$ cat src/rtl/vga_timing_gen.sv
// VGA raster timing: free-running pixel/line counters with registered sync,
// blanking and wrap markers. Every output comes straight from a flop.
module vga_timing_gen #(
   parameter int unsigned H_ACTIVE = 800,
   parameter int unsigned H_FP     = 56,
   parameter int unsigned H_SYNC   = 120,
   parameter int unsigned H_BP     = 64,
   parameter int unsigned V_ACTIVE = 600,
   parameter int unsigned V_FP     = 37,
   parameter int unsigned V_SYNC   = 6,
   parameter int unsigned V_BP     = 23,
   parameter logic        SYNC_POL = 1'b1
) (
   input  logic        clk,
   input  logic        rst,
   input  logic        en,
   output logic [10:0] count_rgb,
   output logic [9:0]  reset_count_rgb,
   output logic        hsync,
   output logic        vsync,
   output logic        video_on,
   output logic        eol,
   output logic        sof,
   output logic [7:0]  frame_cnt
);

   localparam int unsigned H_TOTAL = H_ACTIVE + H_FP + H_SYNC + H_BP;
   localparam int unsigned V_TOTAL = V_ACTIVE + V_FP + V_SYNC + V_BP;

   localparam logic [10:0] H_LAST       = 11'(H_TOTAL - 1);
   localparam logic [10:0] H_VIS        = 11'(H_ACTIVE);
   localparam logic [10:0] H_SYNC_FIRST = 11'(H_ACTIVE + H_FP);
   localparam logic [10:0] H_SYNC_LAST  = 11'(H_ACTIVE + H_FP + H_SYNC - 1);

   localparam logic [9:0]  V_LAST       = 10'(V_TOTAL - 1);
   localparam logic [9:0]  V_VIS        = 10'(V_ACTIVE);
   localparam logic [9:0]  V_SYNC_FIRST = 10'(V_ACTIVE + V_FP);
   localparam logic [9:0]  V_SYNC_LAST  = 10'(V_ACTIVE + V_FP + V_SYNC - 1);

   logic [10:0] h_q, h_d;
   logic [9:0]  v_q, v_d;
   logic        hsync_q, hsync_d;
   logic        vsync_q, vsync_d;
   logic        video_on_q, video_on_d;
   logic        eol_q, eol_d;
   logic        sof_q, sof_d;
   logic [7:0]  frame_q, frame_d;

   logic h_last, v_last, h_in_sync, v_in_sync, in_active;

   // Decodes look at the counters before they advance, which yields the
   // one-cycle lag of the sync/blank flags relative to the counters.
   always_comb begin
      h_last    = (h_q == H_LAST);
      v_last    = (v_q == V_LAST);
      h_in_sync = (h_q >= H_SYNC_FIRST) && (h_q <= H_SYNC_LAST);
      v_in_sync = (v_q >= V_SYNC_FIRST) && (v_q <= V_SYNC_LAST);
      in_active = (h_q < H_VIS) && (v_q < V_VIS);
   end

   always_comb begin
      h_d        = h_q;
      v_d        = v_q;
      hsync_d    = hsync_q;
      vsync_d    = vsync_q;
      video_on_d = video_on_q;
      frame_d    = frame_q;
      eol_d      = 1'b0;
      sof_d      = 1'b0;
      if (en) begin
         h_d        = h_last ? 11'd0 : h_q + 11'd1;
         hsync_d    = h_in_sync ? SYNC_POL : ~SYNC_POL;
         vsync_d    = v_in_sync ? SYNC_POL : ~SYNC_POL;
         video_on_d = in_active;
         eol_d      = h_last;
         if (h_last) begin
            v_d = v_last ? 10'd0 : v_q + 10'd1;
         end
         if (h_last && v_last) begin
            sof_d   = 1'b1;
            frame_d = frame_q + 8'd1;
         end
      end
   end

   always_ff @(posedge clk or posedge rst) begin
      if (rst) begin
         h_q        <= '0;
         v_q        <= '0;
         hsync_q    <= ~SYNC_POL;
         vsync_q    <= ~SYNC_POL;
         video_on_q <= 1'b0;
         eol_q      <= 1'b0;
         sof_q      <= 1'b0;
         frame_q    <= '0;
      end else begin
         h_q        <= h_d;
         v_q        <= v_d;
         hsync_q    <= hsync_d;
         vsync_q    <= vsync_d;
         video_on_q <= video_on_d;
         eol_q      <= eol_d;
         sof_q      <= sof_d;
         frame_q    <= frame_d;
      end
   end

   assign count_rgb       = h_q;
   assign reset_count_rgb = v_q;
   assign hsync           = hsync_q;
   assign vsync           = vsync_q;
   assign video_on        = video_on_q;
   assign eol             = eol_q;
   assign sof             = sof_q;
   assign frame_cnt       = frame_q;

endmodule
$ cat config.mk
export PLATFORM = ihp-sg13g2
export DESIGN_NAME = vga_timing_gen
export DESIGN_NICKNAME = d
export VERILOG_FILES = /design/src/rtl/vga_timing_gen.sv
export SDC_FILE = /design/constraint.sdc
export NUM_CORES = 1
export LEC_CHECK = 0
export BUFFER_PORTS_ARGS = -buffer_cell sg13g2_buf_2
export CORE_ASPECT_RATIO = 0.5
export CORE_UTILIZATION = 35
export DETAILED_ROUTE_END_ITERATION = 16
export PLACE_DENSITY_LB_ADDON = 0.05
export SETUP_SLACK_MARGIN = 0.05
export SLEW_MARGIN = 40
export SYNTH_ARGS = -nofsm -noshare
export SYNTH_HDL_FRONTEND = slang
export SYNTH_SLANG_ARGS = --single-unit
$ cat constraint.sdc
create_clock -name clk -period 1.7 [get_ports clk]
set_input_delay 0.34 -clock clk [delete_from_list [all_inputs] [get_ports clk]]
set_output_delay 0.34 -clock clk [all_outputs]
set_load 0.005 [all_outputs]
==> results of run 1 <==
[cell type report]
cell class | count | share of cell area, %
Clock buffer | 9 | 3.82
Clock inverter | 6 | 0.956
Inverter | 7 | 1.17
Multi-Input combinational cell | 101 | 32.3
Sequential cell | 34 | 48.8
Timing Repair Buffer | 50 | 13.0
[power by group]
part | internal [mW] | switching (mW)
sequential | 1.17 | 0.0613
combinational | 0.0856 | 0.0589
clock | 0.204 | 0.192
total | 1.46 | 0.313
[registers in the layout, summed over array words and instances, names as in the netlist]
register and count:
hsync 1, count_rgb 11, reset_count_rgb 10, sof 1
video_on 1, eol 1, frame_cnt 8, vsync 1
[placed cells by master (no fill, tap or decap), types with 2 or more instances in the layout]
cell type	Yosys	routed
buf_1	0	12
inv_1	6	12
a21oi_1	2	2
nand2b_1	4	4
mux2_1	2	2
buf_4	1	11
or3_1	2	2
dfrbpq_1	34	34
nand2_1	14	14
xnor2_1	15	15
nor2_1	8	8
nor3_1	2	2
nor4_1	4	4
a21o_1	2	2
o21ai_1	5	5
xor2_1	10	10
nand3b_1	2	2
buf_2	1	36
and2_1	6	6
a221oi_1	2	2
nand4_1	4	4
nand3_1	11	11
[cells by family (layout without fill, tap and decap cells)]
kind of cell	after synthesis	after routing	synth area share, %
simple gates	62	62	20.2
flops	34	34	58.3
xor+xnor	25	25	12.7
compound gates	12	12	4.51
buf+inv	10	72	3.05
mux	2	2	1.27
[per-layer routing]
| metal | wire, µm | vias up |
|---|---|---|
| Metal1 | - | 646 |
| Metal2 | 2670 | 542 |
| Metal3 | 2410 | 8 |
| Metal4 | 19 | 0 |
| Metal5 | 0 | - |
[worst paths after layout]
check,start,end
worst max-delay path,count_rgb[6]$_DFFE_PP0P_,reset_count_rgb[9]$_DFFE_PP0P_
worst min-delay path,frame_cnt[7]$_DFFE_PP0P_,frame_cnt[7]$_DFFE_PP0P_
worst max register to register,count_rgb[6]$_DFFE_PP0P_,reset_count_rgb[9]$_DFFE_PP0P_
worst min register to register,frame_cnt[7]$_DFFE_PP0P_,frame_cnt[7]$_DFFE_PP0P_
max in group asynchronous,rst,frame_cnt[6]$_DFFE_PP0P_
min in group asynchronous,rst,reset_count_rgb[3]$_DFFE_PP0P_
[what timing repair did]
item / CTS / global route
hold endpoints to repair: 0 / 0
setup buffers: 0 / 3
gates resized for setup: 0 / 0
setup endpoints to repair: 0 / 7
[stage by stage]
step / util [%] / std cells / hold WS (ns)
floorplan: - / 145 / 0.264
global placement: 41.8 / 189 / 0.268
detailed placement: 41.8 / 189 / 0.272
CTS: 43.9 / 204 / 0.284
global route: 44.4 / 207 / 0.301
finish: 44.4 / 207 / 0.278
[worst max-delay path: cells and delay by family (launching register included)]
kind | cells | cell delay, ns
compound gates | 1 | 0.08
buf+inv | 2 | 0.29
flops | 1 | 0.23
simple gates | 4 | 0.70
==> metrics.txt, run 1 <==
outcome=finished clean; Pwr Density=518 nW/µm²; grt Metal2 use=between 10% and 20%; CP max stage delay=between 0.2 and 0.25 ns; Site Rows=16; crit path cell chain=or3_1 -> nor4_2 -> buf_1 -> nand4_1 -> buf_4 -> or3_1 -> a21oi_1; largest net degree at the start of global routing=9; Lkg Pwr=roughly 280 nW; vias=1196; ANT cells=0; num ports=37; Longest Clk Path Bufs=2; initial antenna violation count=0; Synth Net Count=148; Most Frequent Cell on Critical Path=or3_1; Synth warnings=1; vias per cell=5.78; PnR worst setup slack=0.273 ns; CP Class=reg2reg; Multi-input gate area=1100 µm²; Metal4 Resource Use GR=0%; flop2flop setup slack=around 0.27 ns; CTS Root Cell=buf_4; unrepaired setup endpoints after global routing=false; Fin Setup TNS=0 ns; first-pass GRT wire length=8.27 mm; Initial Util=37.1%; IO buf count=36; Final Slew Violations=0; Core ar.=about 7700 µm²; Slew HR=88.0%; GRT Util Overall=4.82%; final worst-path cycle share=84.0%; Synth top area share=58.3%; pre-CTS setup slack=0.0776 ns; DIE AREA=16100 µm²; top cells by count, synth=dfrbpq_1, xnor2_1, nand2_1; CP Launch Type=flop; Clk Latency, worst-skew pair=0.22 ns; Final nets=just over 200; drt pass-1 iters=4; area grow syn2layout=19.6%; WP data arrival=between 1.5 and 2 ns; Post-Synthesis Cells=145; final hold violations=0; Mapped Area=2860 µm²; fill count=482; VDD IR max=~3.3 mV; vias in the first global route=1247; Final Skew=approximately 0.0056 ns; DR WL/cell=about 25 µm; CTS sink cnt=34; worst-margin pin slew=~0.3 ns; cts hold-fix bufs=0; DRC viols=0; share of cells above drive strength 1=24.2%; Crit. End Element=flop; Iteration-0 DRC Markers=57; Placed Area=3220 µm²; hold crit path type=reg2reg; maxcap violations=0; fmax=around 700 MHz; clock period minus worst slack=1.43 ns; #FFs+latches synth=34; setup violators final=0; max-fanout violation count=0; design area=3420 µm²; GR peak layer=Metal2; most common cell in the netlist=dfrbpq_1; Crit-path slowest cell=dfrbpq_1; Netlist cell types=29; H-tree levels=3; WL final=5.09 mm; clock-pin slew on the worst setup and hold paths=0.04 ns; global placement routability congestion=roughly 0.5; total CTS buffers=9; Register Area=between 1500 and 2000 µm²; GRT Metal3 Usage=between 7 and 8%; required time of the critical path=~1.8 ns; hpwl dp=3.85 mm; Mean Syn Cell Area=about 20 µm²; Final ANT Viol Nets=0; total power=1.77 mW; Area contributors post-synth=dfrbpq_1, xnor2_1, xor2_1, nand2_1, nand3_1; ys flop type=dfrbpq_1; CTS tree=done; width of the die=163 µm; Die Y-Extent=98.9 µm; register area share after synthesis=roughly three fifths; worst hold stages=1; GRT overflow=0; post-synth top area cell=dfrbpq_1; CP max FO=7; Reg2Reg Depth=7; n_taps=0
(Power assumes the default switching activity.)
==> run 2: changes to the inputs <==
==> constraint.sdc (replaced) <==
create_clock -name clk -period 1.29 [get_ports clk]
set_input_delay 0.258 -clock clk [delete_from_list [all_inputs] [get_ports clk]]
set_output_delay 0.258 -clock clk [all_outputs]
set_load 0.005 [all_outputs]
==> metrics.txt, run 2 (same netlist as run 1, synthesis figures left out) <==
initial antenna violation count=0; setup violators final=0; cts hold-fix bufs=0; Iteration-0 DRC Markers=72; Metal3 wire len=2.44 mm; global placement routability congestion=0.484; Clk Latency, worst-skew pair=0.22 ns; final hold violations=0; hpwl dp=4.00 mm; Non-Filler Instances=225; width of the die=163 µm; unrepaired setup endpoints after global routing=true; Final Skew=0.00854 ns; fmax=804 MHz; ANT cells=0; maxcap violations=0; Final ANT Viol Nets=0; Lkg Pwr=272 nW; Pwr Density=657 nW/µm²; Slew HR=89.2%; crit path cell chain=or3_1 -> nor4_2 -> buf_2 -> nand4_1 -> buf_2 -> or3_1 -> a21oi_2; Die Y-Extent=98.9 µm; largest net degree at the start of global routing=9; WP data arrival=~1.3 ns; Buf/Inv on CP=2; drt pass-1 iters=4; PnR worst setup slack=0.0466 ns; total CTS buffers=9; CTS tree=done; area grow syn2layout=26.4%; Metal4 wire length=78 µm; DRC viols=0; Final Slew Violations=0; max-fanout violation count=0; DR WL/cell=23.3 µm; GRT overflow=0; n_taps=0; clock period minus worst slack=1.24 ns; num ports=37; Cells after DPL=201; number of flip-flops in the largest register=11; Longest Clk Path Bufs=2; required time of the critical path=between 1 and 1.5 ns; Crit. End Element=flop; Crit-path slowest cell=nor4_2; DIE AREA=about 16000 µm²; flop2flop setup slack=0.05 ns; Fin Setup TNS=0 ns; CP Class=reg2reg; most common cell after layout, fill and taps aside=buf_2; clock-pin slew on the worst setup and hold paths=0.04 ns; Core ar.=7690 µm²; WL final=5.25 mm; pre-CTS setup slack=-0.0203 ns; fill count=455; outcome=finished clean; IO buf count=36; Register Area=1670 µm²; Final nets=around 220; final worst-path cycle share=96.4%; Multi-input gate area=1140 µm²; delay-heaviest family, CP=simple AND/OR/NAND/NOR gates; vias in the first global route=1343; worst-margin pin slew=0.271 ns; CP max stage delay=0.20 ns; Initial Util=37.1%; CTS Root Cell=buf_4; commonest cells after routing, fill and taps aside=buf_2, dfrbpq_1, buf_1, xnor2_1, nand2_1; vias=1248; wire length on Metal2=around 2.7 mm; hold crit path type=reg2reg; CP max FO=5; first-pass GRT wire length=8.56 mm; vias per cell=5.55; GRT Util Overall=4.99%; CP Launch Type=flop; Site Rows=16; total power=2.37 mW; H-tree levels=3; VDD IR max=4.34 mV; CTS sink cnt=34; share of cells above drive strength 1=28.0%
-- run 2: cell types whose count changed in the layout (fill, tap and decap cells not counted), sizes merged --
| cell | change |
|---|---|
| buf | +18 |
-- run 2: layout make-up --
| cell class | instances | area share, % |
|---|---|---|
| sequential | 34 | 46.2 |
| multi-input combinational | 101 | 31.7 |
| timing repair buffer | 68 | 16.4 |
| clock inverter | 6 | 0.904 |
| inverter | 7 | 1.21 |
| clock buffer | 9 | 3.62 |
-- run 2: worst paths after layout --
check	endpoint	depth (start not counted)	start
setup / recovery	reset_count_rgb[9]$_DFFE_PP0P_	7	count_rgb[7]$_DFFE_PP0P_
hold / removal	frame_cnt[7]$_DFFE_PP0P_	1	frame_cnt[7]$_DFFE_PP0P_
setup reg to reg	reset_count_rgb[9]$_DFFE_PP0P_	7	count_rgb[7]$_DFFE_PP0P_
hold reg to reg	frame_cnt[7]$_DFFE_PP0P_	1	frame_cnt[7]$_DFFE_PP0P_
max in group asynchronous	count_rgb[3]$_DFFE_PP0P_	4	rst
min in group asynchronous	frame_cnt[0]$_DFFE_PP0P_	2	rst
-- run 2: routing by layer --
layer	GRT usage, %	vias to the layer above	part of all wire (%)
Metal5	0	-	0
Metal1	-	678	-
Metal4	0	0	1.5
Metal2	11.8	549	52
Metal3	8.56	21	47
-- run 2: power breakdown --
part           internal, mW  switching [mW]
combinational         0.131           0.116
clock                 0.269           0.260
sequential             1.54          0.0534
total                  1.94           0.429
-- run 2: worst register-to-register path, stage by stage (launching register included) --
cell	delay, ns
dfrbpq_1	0.18
or3_1	0.18
nor4_2	0.20
buf_2	0.15
nand4_1	0.11
buf_2	0.12
or3_1	0.14
a21oi_2	0.06
-- run 2: what timing repair did --
action | 4_1_cts | 5_1_grt
gates resized for setup | 0 | 11
cloned | 0 | 0
setup buffers | 2 | 7
pin swaps | 3 | 13
endpoints found under the setup margin | 8 | 17
-- run 2: through the flow --
stage          hold slack, ns  util, %  area (µm²)
4_1_cts                 0.274     45.9        3530
3_5_place_dp            0.262     43.5        3350
5_1_grt                 0.301     47.0        3610
2_1_floorplan           0.256        -        2880
3_3_place_gp            0.262     43.5        3350
6_report                0.278     47.0        3610
==> run 3: changes to the inputs <==
--- a/config.mk
+++ b/config.mk
@@ -5,6 +5,7 @@
 export SDC_FILE = /design/constraint.sdc
 export NUM_CORES = 1
 export LEC_CHECK = 0
+export ABC_AREA = 1
 export BUFFER_PORTS_ARGS = -buffer_cell sg13g2_buf_2
 export CORE_ASPECT_RATIO = 0.5
 export CORE_UTILIZATION = 35
==> metrics.txt, run 3 <==
Slew HR=around nine tenths; fmax=892 MHz; IO buf count=36; Metal4 wire length=50 µm; initial antenna violation count=0; max-fanout violation count=0; GRT overflow=0; CP max FO=5; Mapped Area=3120 µm²; Fin Setup TNS=0 ns; Synth Net Count=slightly below 200; P_sw=0.584 mW; Crit-path slowest cell=dfrbpq_1; fill count=535; Synth top area share=approximately 53%; Final nets=261; Crit. End Element=flop; Lkg Pwr=314 nW; worst setup path start=count_rgb[7]$_DFFE_PP0P_; Critical Path End=reset_count_rgb[1]$_DFFE_PP0P_; pre-CTS setup slack=0.0706 ns; CP Launch Type=flop; CP Class=reg2reg; num ports=37; worst-margin pin slew=0.275 ns; commonest cells after routing, fill and taps aside=buf_2, dfrbpq_1, nand2_1, inv_1, nor2_1; final worst-path cycle share=86.9%; Reg2Reg Depth=7; Final ANT Viol Nets=0; Mean Syn Cell Area=15.9 µm²; hold crit path type=in2reg; maxcap violations=0; Fin Hold WS=0.221 ns; Non-Filler Instances=between 200 and 300; Cells after DPL=245; number of flip-flops in the largest register=11; DIE AREA=17100 µm²; Comb power frac=15.3%; post-synth top area cell=dfrbpq_1; cts hold-fix bufs=0; area grow syn2layout=18.9%; clock-pin slew on the worst setup and hold paths=around 0.040 ns; setup violators final=0; PnR worst setup slack=0.170 ns; VDD IR max=7.93 mV; design area=3710 µm²; Metal3 wire len=about 2.5 mm; Worst R2R End=reset_count_rgb[1]$_DFFE_PP0P_; total CTS buffers=9; largest net degree at the start of global routing=9; crit path cell chain=inv_2 -> nand3_1 -> nand2b_2 -> nor2_2 -> buf_2 -> a21oi_1 -> nor3_1; register share of total power=between 60% and 70%; Longest Clk Path Bufs=2; clock period minus worst slack=1.12 ns; outcome=finished clean; Buf/Inv on CP=2; Area contributors post-synth=dfrbpq_1, nand2_1, xnor2_1, nor2_1, o21ai_1; n_taps=0; first-pass GRT wire length=around 9.1 mm; Critical Path Stages=7; Core ar.=about 8500 µm²; global placement routability congestion=0.471; CP max stage delay=about 0.22 ns; Internal=2.11 mW; most common cell after layout, fill and taps aside=buf_2; delay-heaviest family, CP=simple AND/OR/NAND/NOR gates; Post-Synthesis Cells=roughly 200; CTS tree=done; ANT cells=0; vias=1403; GRT Util Overall=4.73%; width of the die=168 µm; required time of the critical path=1.38 ns; Multi-input gate area=1280 µm²; vias in the first global route=between 1000 and 1500; wire length on Metal2=3.04 mm; hpwl dp=4.46 mm; Placed Area=3510 µm²; CTS Root Cell=buf_4; share of cells above drive strength 1=22.5%; register area share after synthesis=53.4%; H-tree levels=3; total power=2.69 mW; Net Sw Frac=21.7%; WP data arrival=1.21 ns; DR WL/cell=21.5 µm; #FFs+latches synth=34; Netlist cell types=23; Register Area=roughly 1700 µm²; Iteration-0 DRC Markers=43; vias per cell=~5.4; Site Rows=17; top cells by count, synth=dfrbpq_1, nand2_1, inv_1; Die Y-Extent=102 µm; R2R Path Start=count_rgb[7]$_DFFE_PP0P_; Final Skew=around 0.0025 ns; DRC viols=0; Pwr Density=roughly 730 nW/µm²; ys flop type=dfrbpq_1; drt pass-1 iters=5; CTS sink cnt=34; WL final=5.64 mm; clock power share=19.5%; Synth warnings=1; final hold violations=0; unrepaired setup endpoints after global routing=false; Initial Util=36.5%; Clk Latency, worst-skew pair=approximately 0.22 ns; flop2flop setup slack=0.17 ns; Final Slew Violations=0; post-layout util=43.4%
==> run 3: worst min path at each step <==
stage,endpoint,cells past startpoint,startpoint
floorplan,hsync$_DFFE_PP0P_,2,hsync$_DFFE_PP0P_
global placement,vsync$_DFFE_PP0P_,2,vsync$_DFFE_PP0P_
detailed placement,vsync$_DFFE_PP0P_,2,vsync$_DFFE_PP0P_
CTS,count_rgb[0]$_DFFE_PP0P_,2,en
global route,count_rgb[0]$_DFFE_PP0P_,2,en
finish,count_rgb[0]$_DFFE_PP0P_,2,en
==> run 3: cell type report <==
type | instances | share of cell area, %
Clock buffer | 9 | 3.53
Clock inverter | 6 | 0.881
Inverter | 25 | 3.87
Multi-Input combinational cell | 135 | 34.5
Sequential cell | 34 | 45.0
Timing Repair Buffer | 53 | 12.2
==> run 3: timing repair <==
item,CTS,global route
endpoints found under the setup margin,0,9
gates resized for setup,0,5
setup buffers,0,2
endpoints found under the hold margin,0,0
==> run 3: metal layers <==
metal	vias up	track usage, %	part of all wire [%]
Metal1	794	-	-
Metal2	598	11.4	54
Metal3	11	7.89	45
Metal4	0	0	0.89
Metal5	-	0	0
==> run 3: power groups by stage <==
stage / Clock, mW / Combinational (mW) / Sequential (mW)
after floorplan: 0 / 0.211 / 1.75
after detailed placement: 0 / 0.418 / 1.77
after global routing: 0.584 / 0.464 / 1.77
after CTS: 0.543 / 0.420 / 1.75
final: 0.524 / 0.412 / 1.75
after global placement: 0 / 0.420 / 1.77
==> run 3: kinds of logic after synthesis <==
family / synth area share, %
DFF: 53.4
and+or+nand+nor: 24.7
AOI/OAI and AO/OA: 6.75
buffers and inverters: 5.82
xor gates and xnor gates: 9.31
==> run 3: worst register-to-register path: cells and delay by family, from the launching register on <==
kind                   cells  stage delay (ns)
AOI/OAI and AO/OA          1             0.07
buffers and inverters      2             0.19
DFF                        1             0.22
and+or+nand+nor            4             0.52
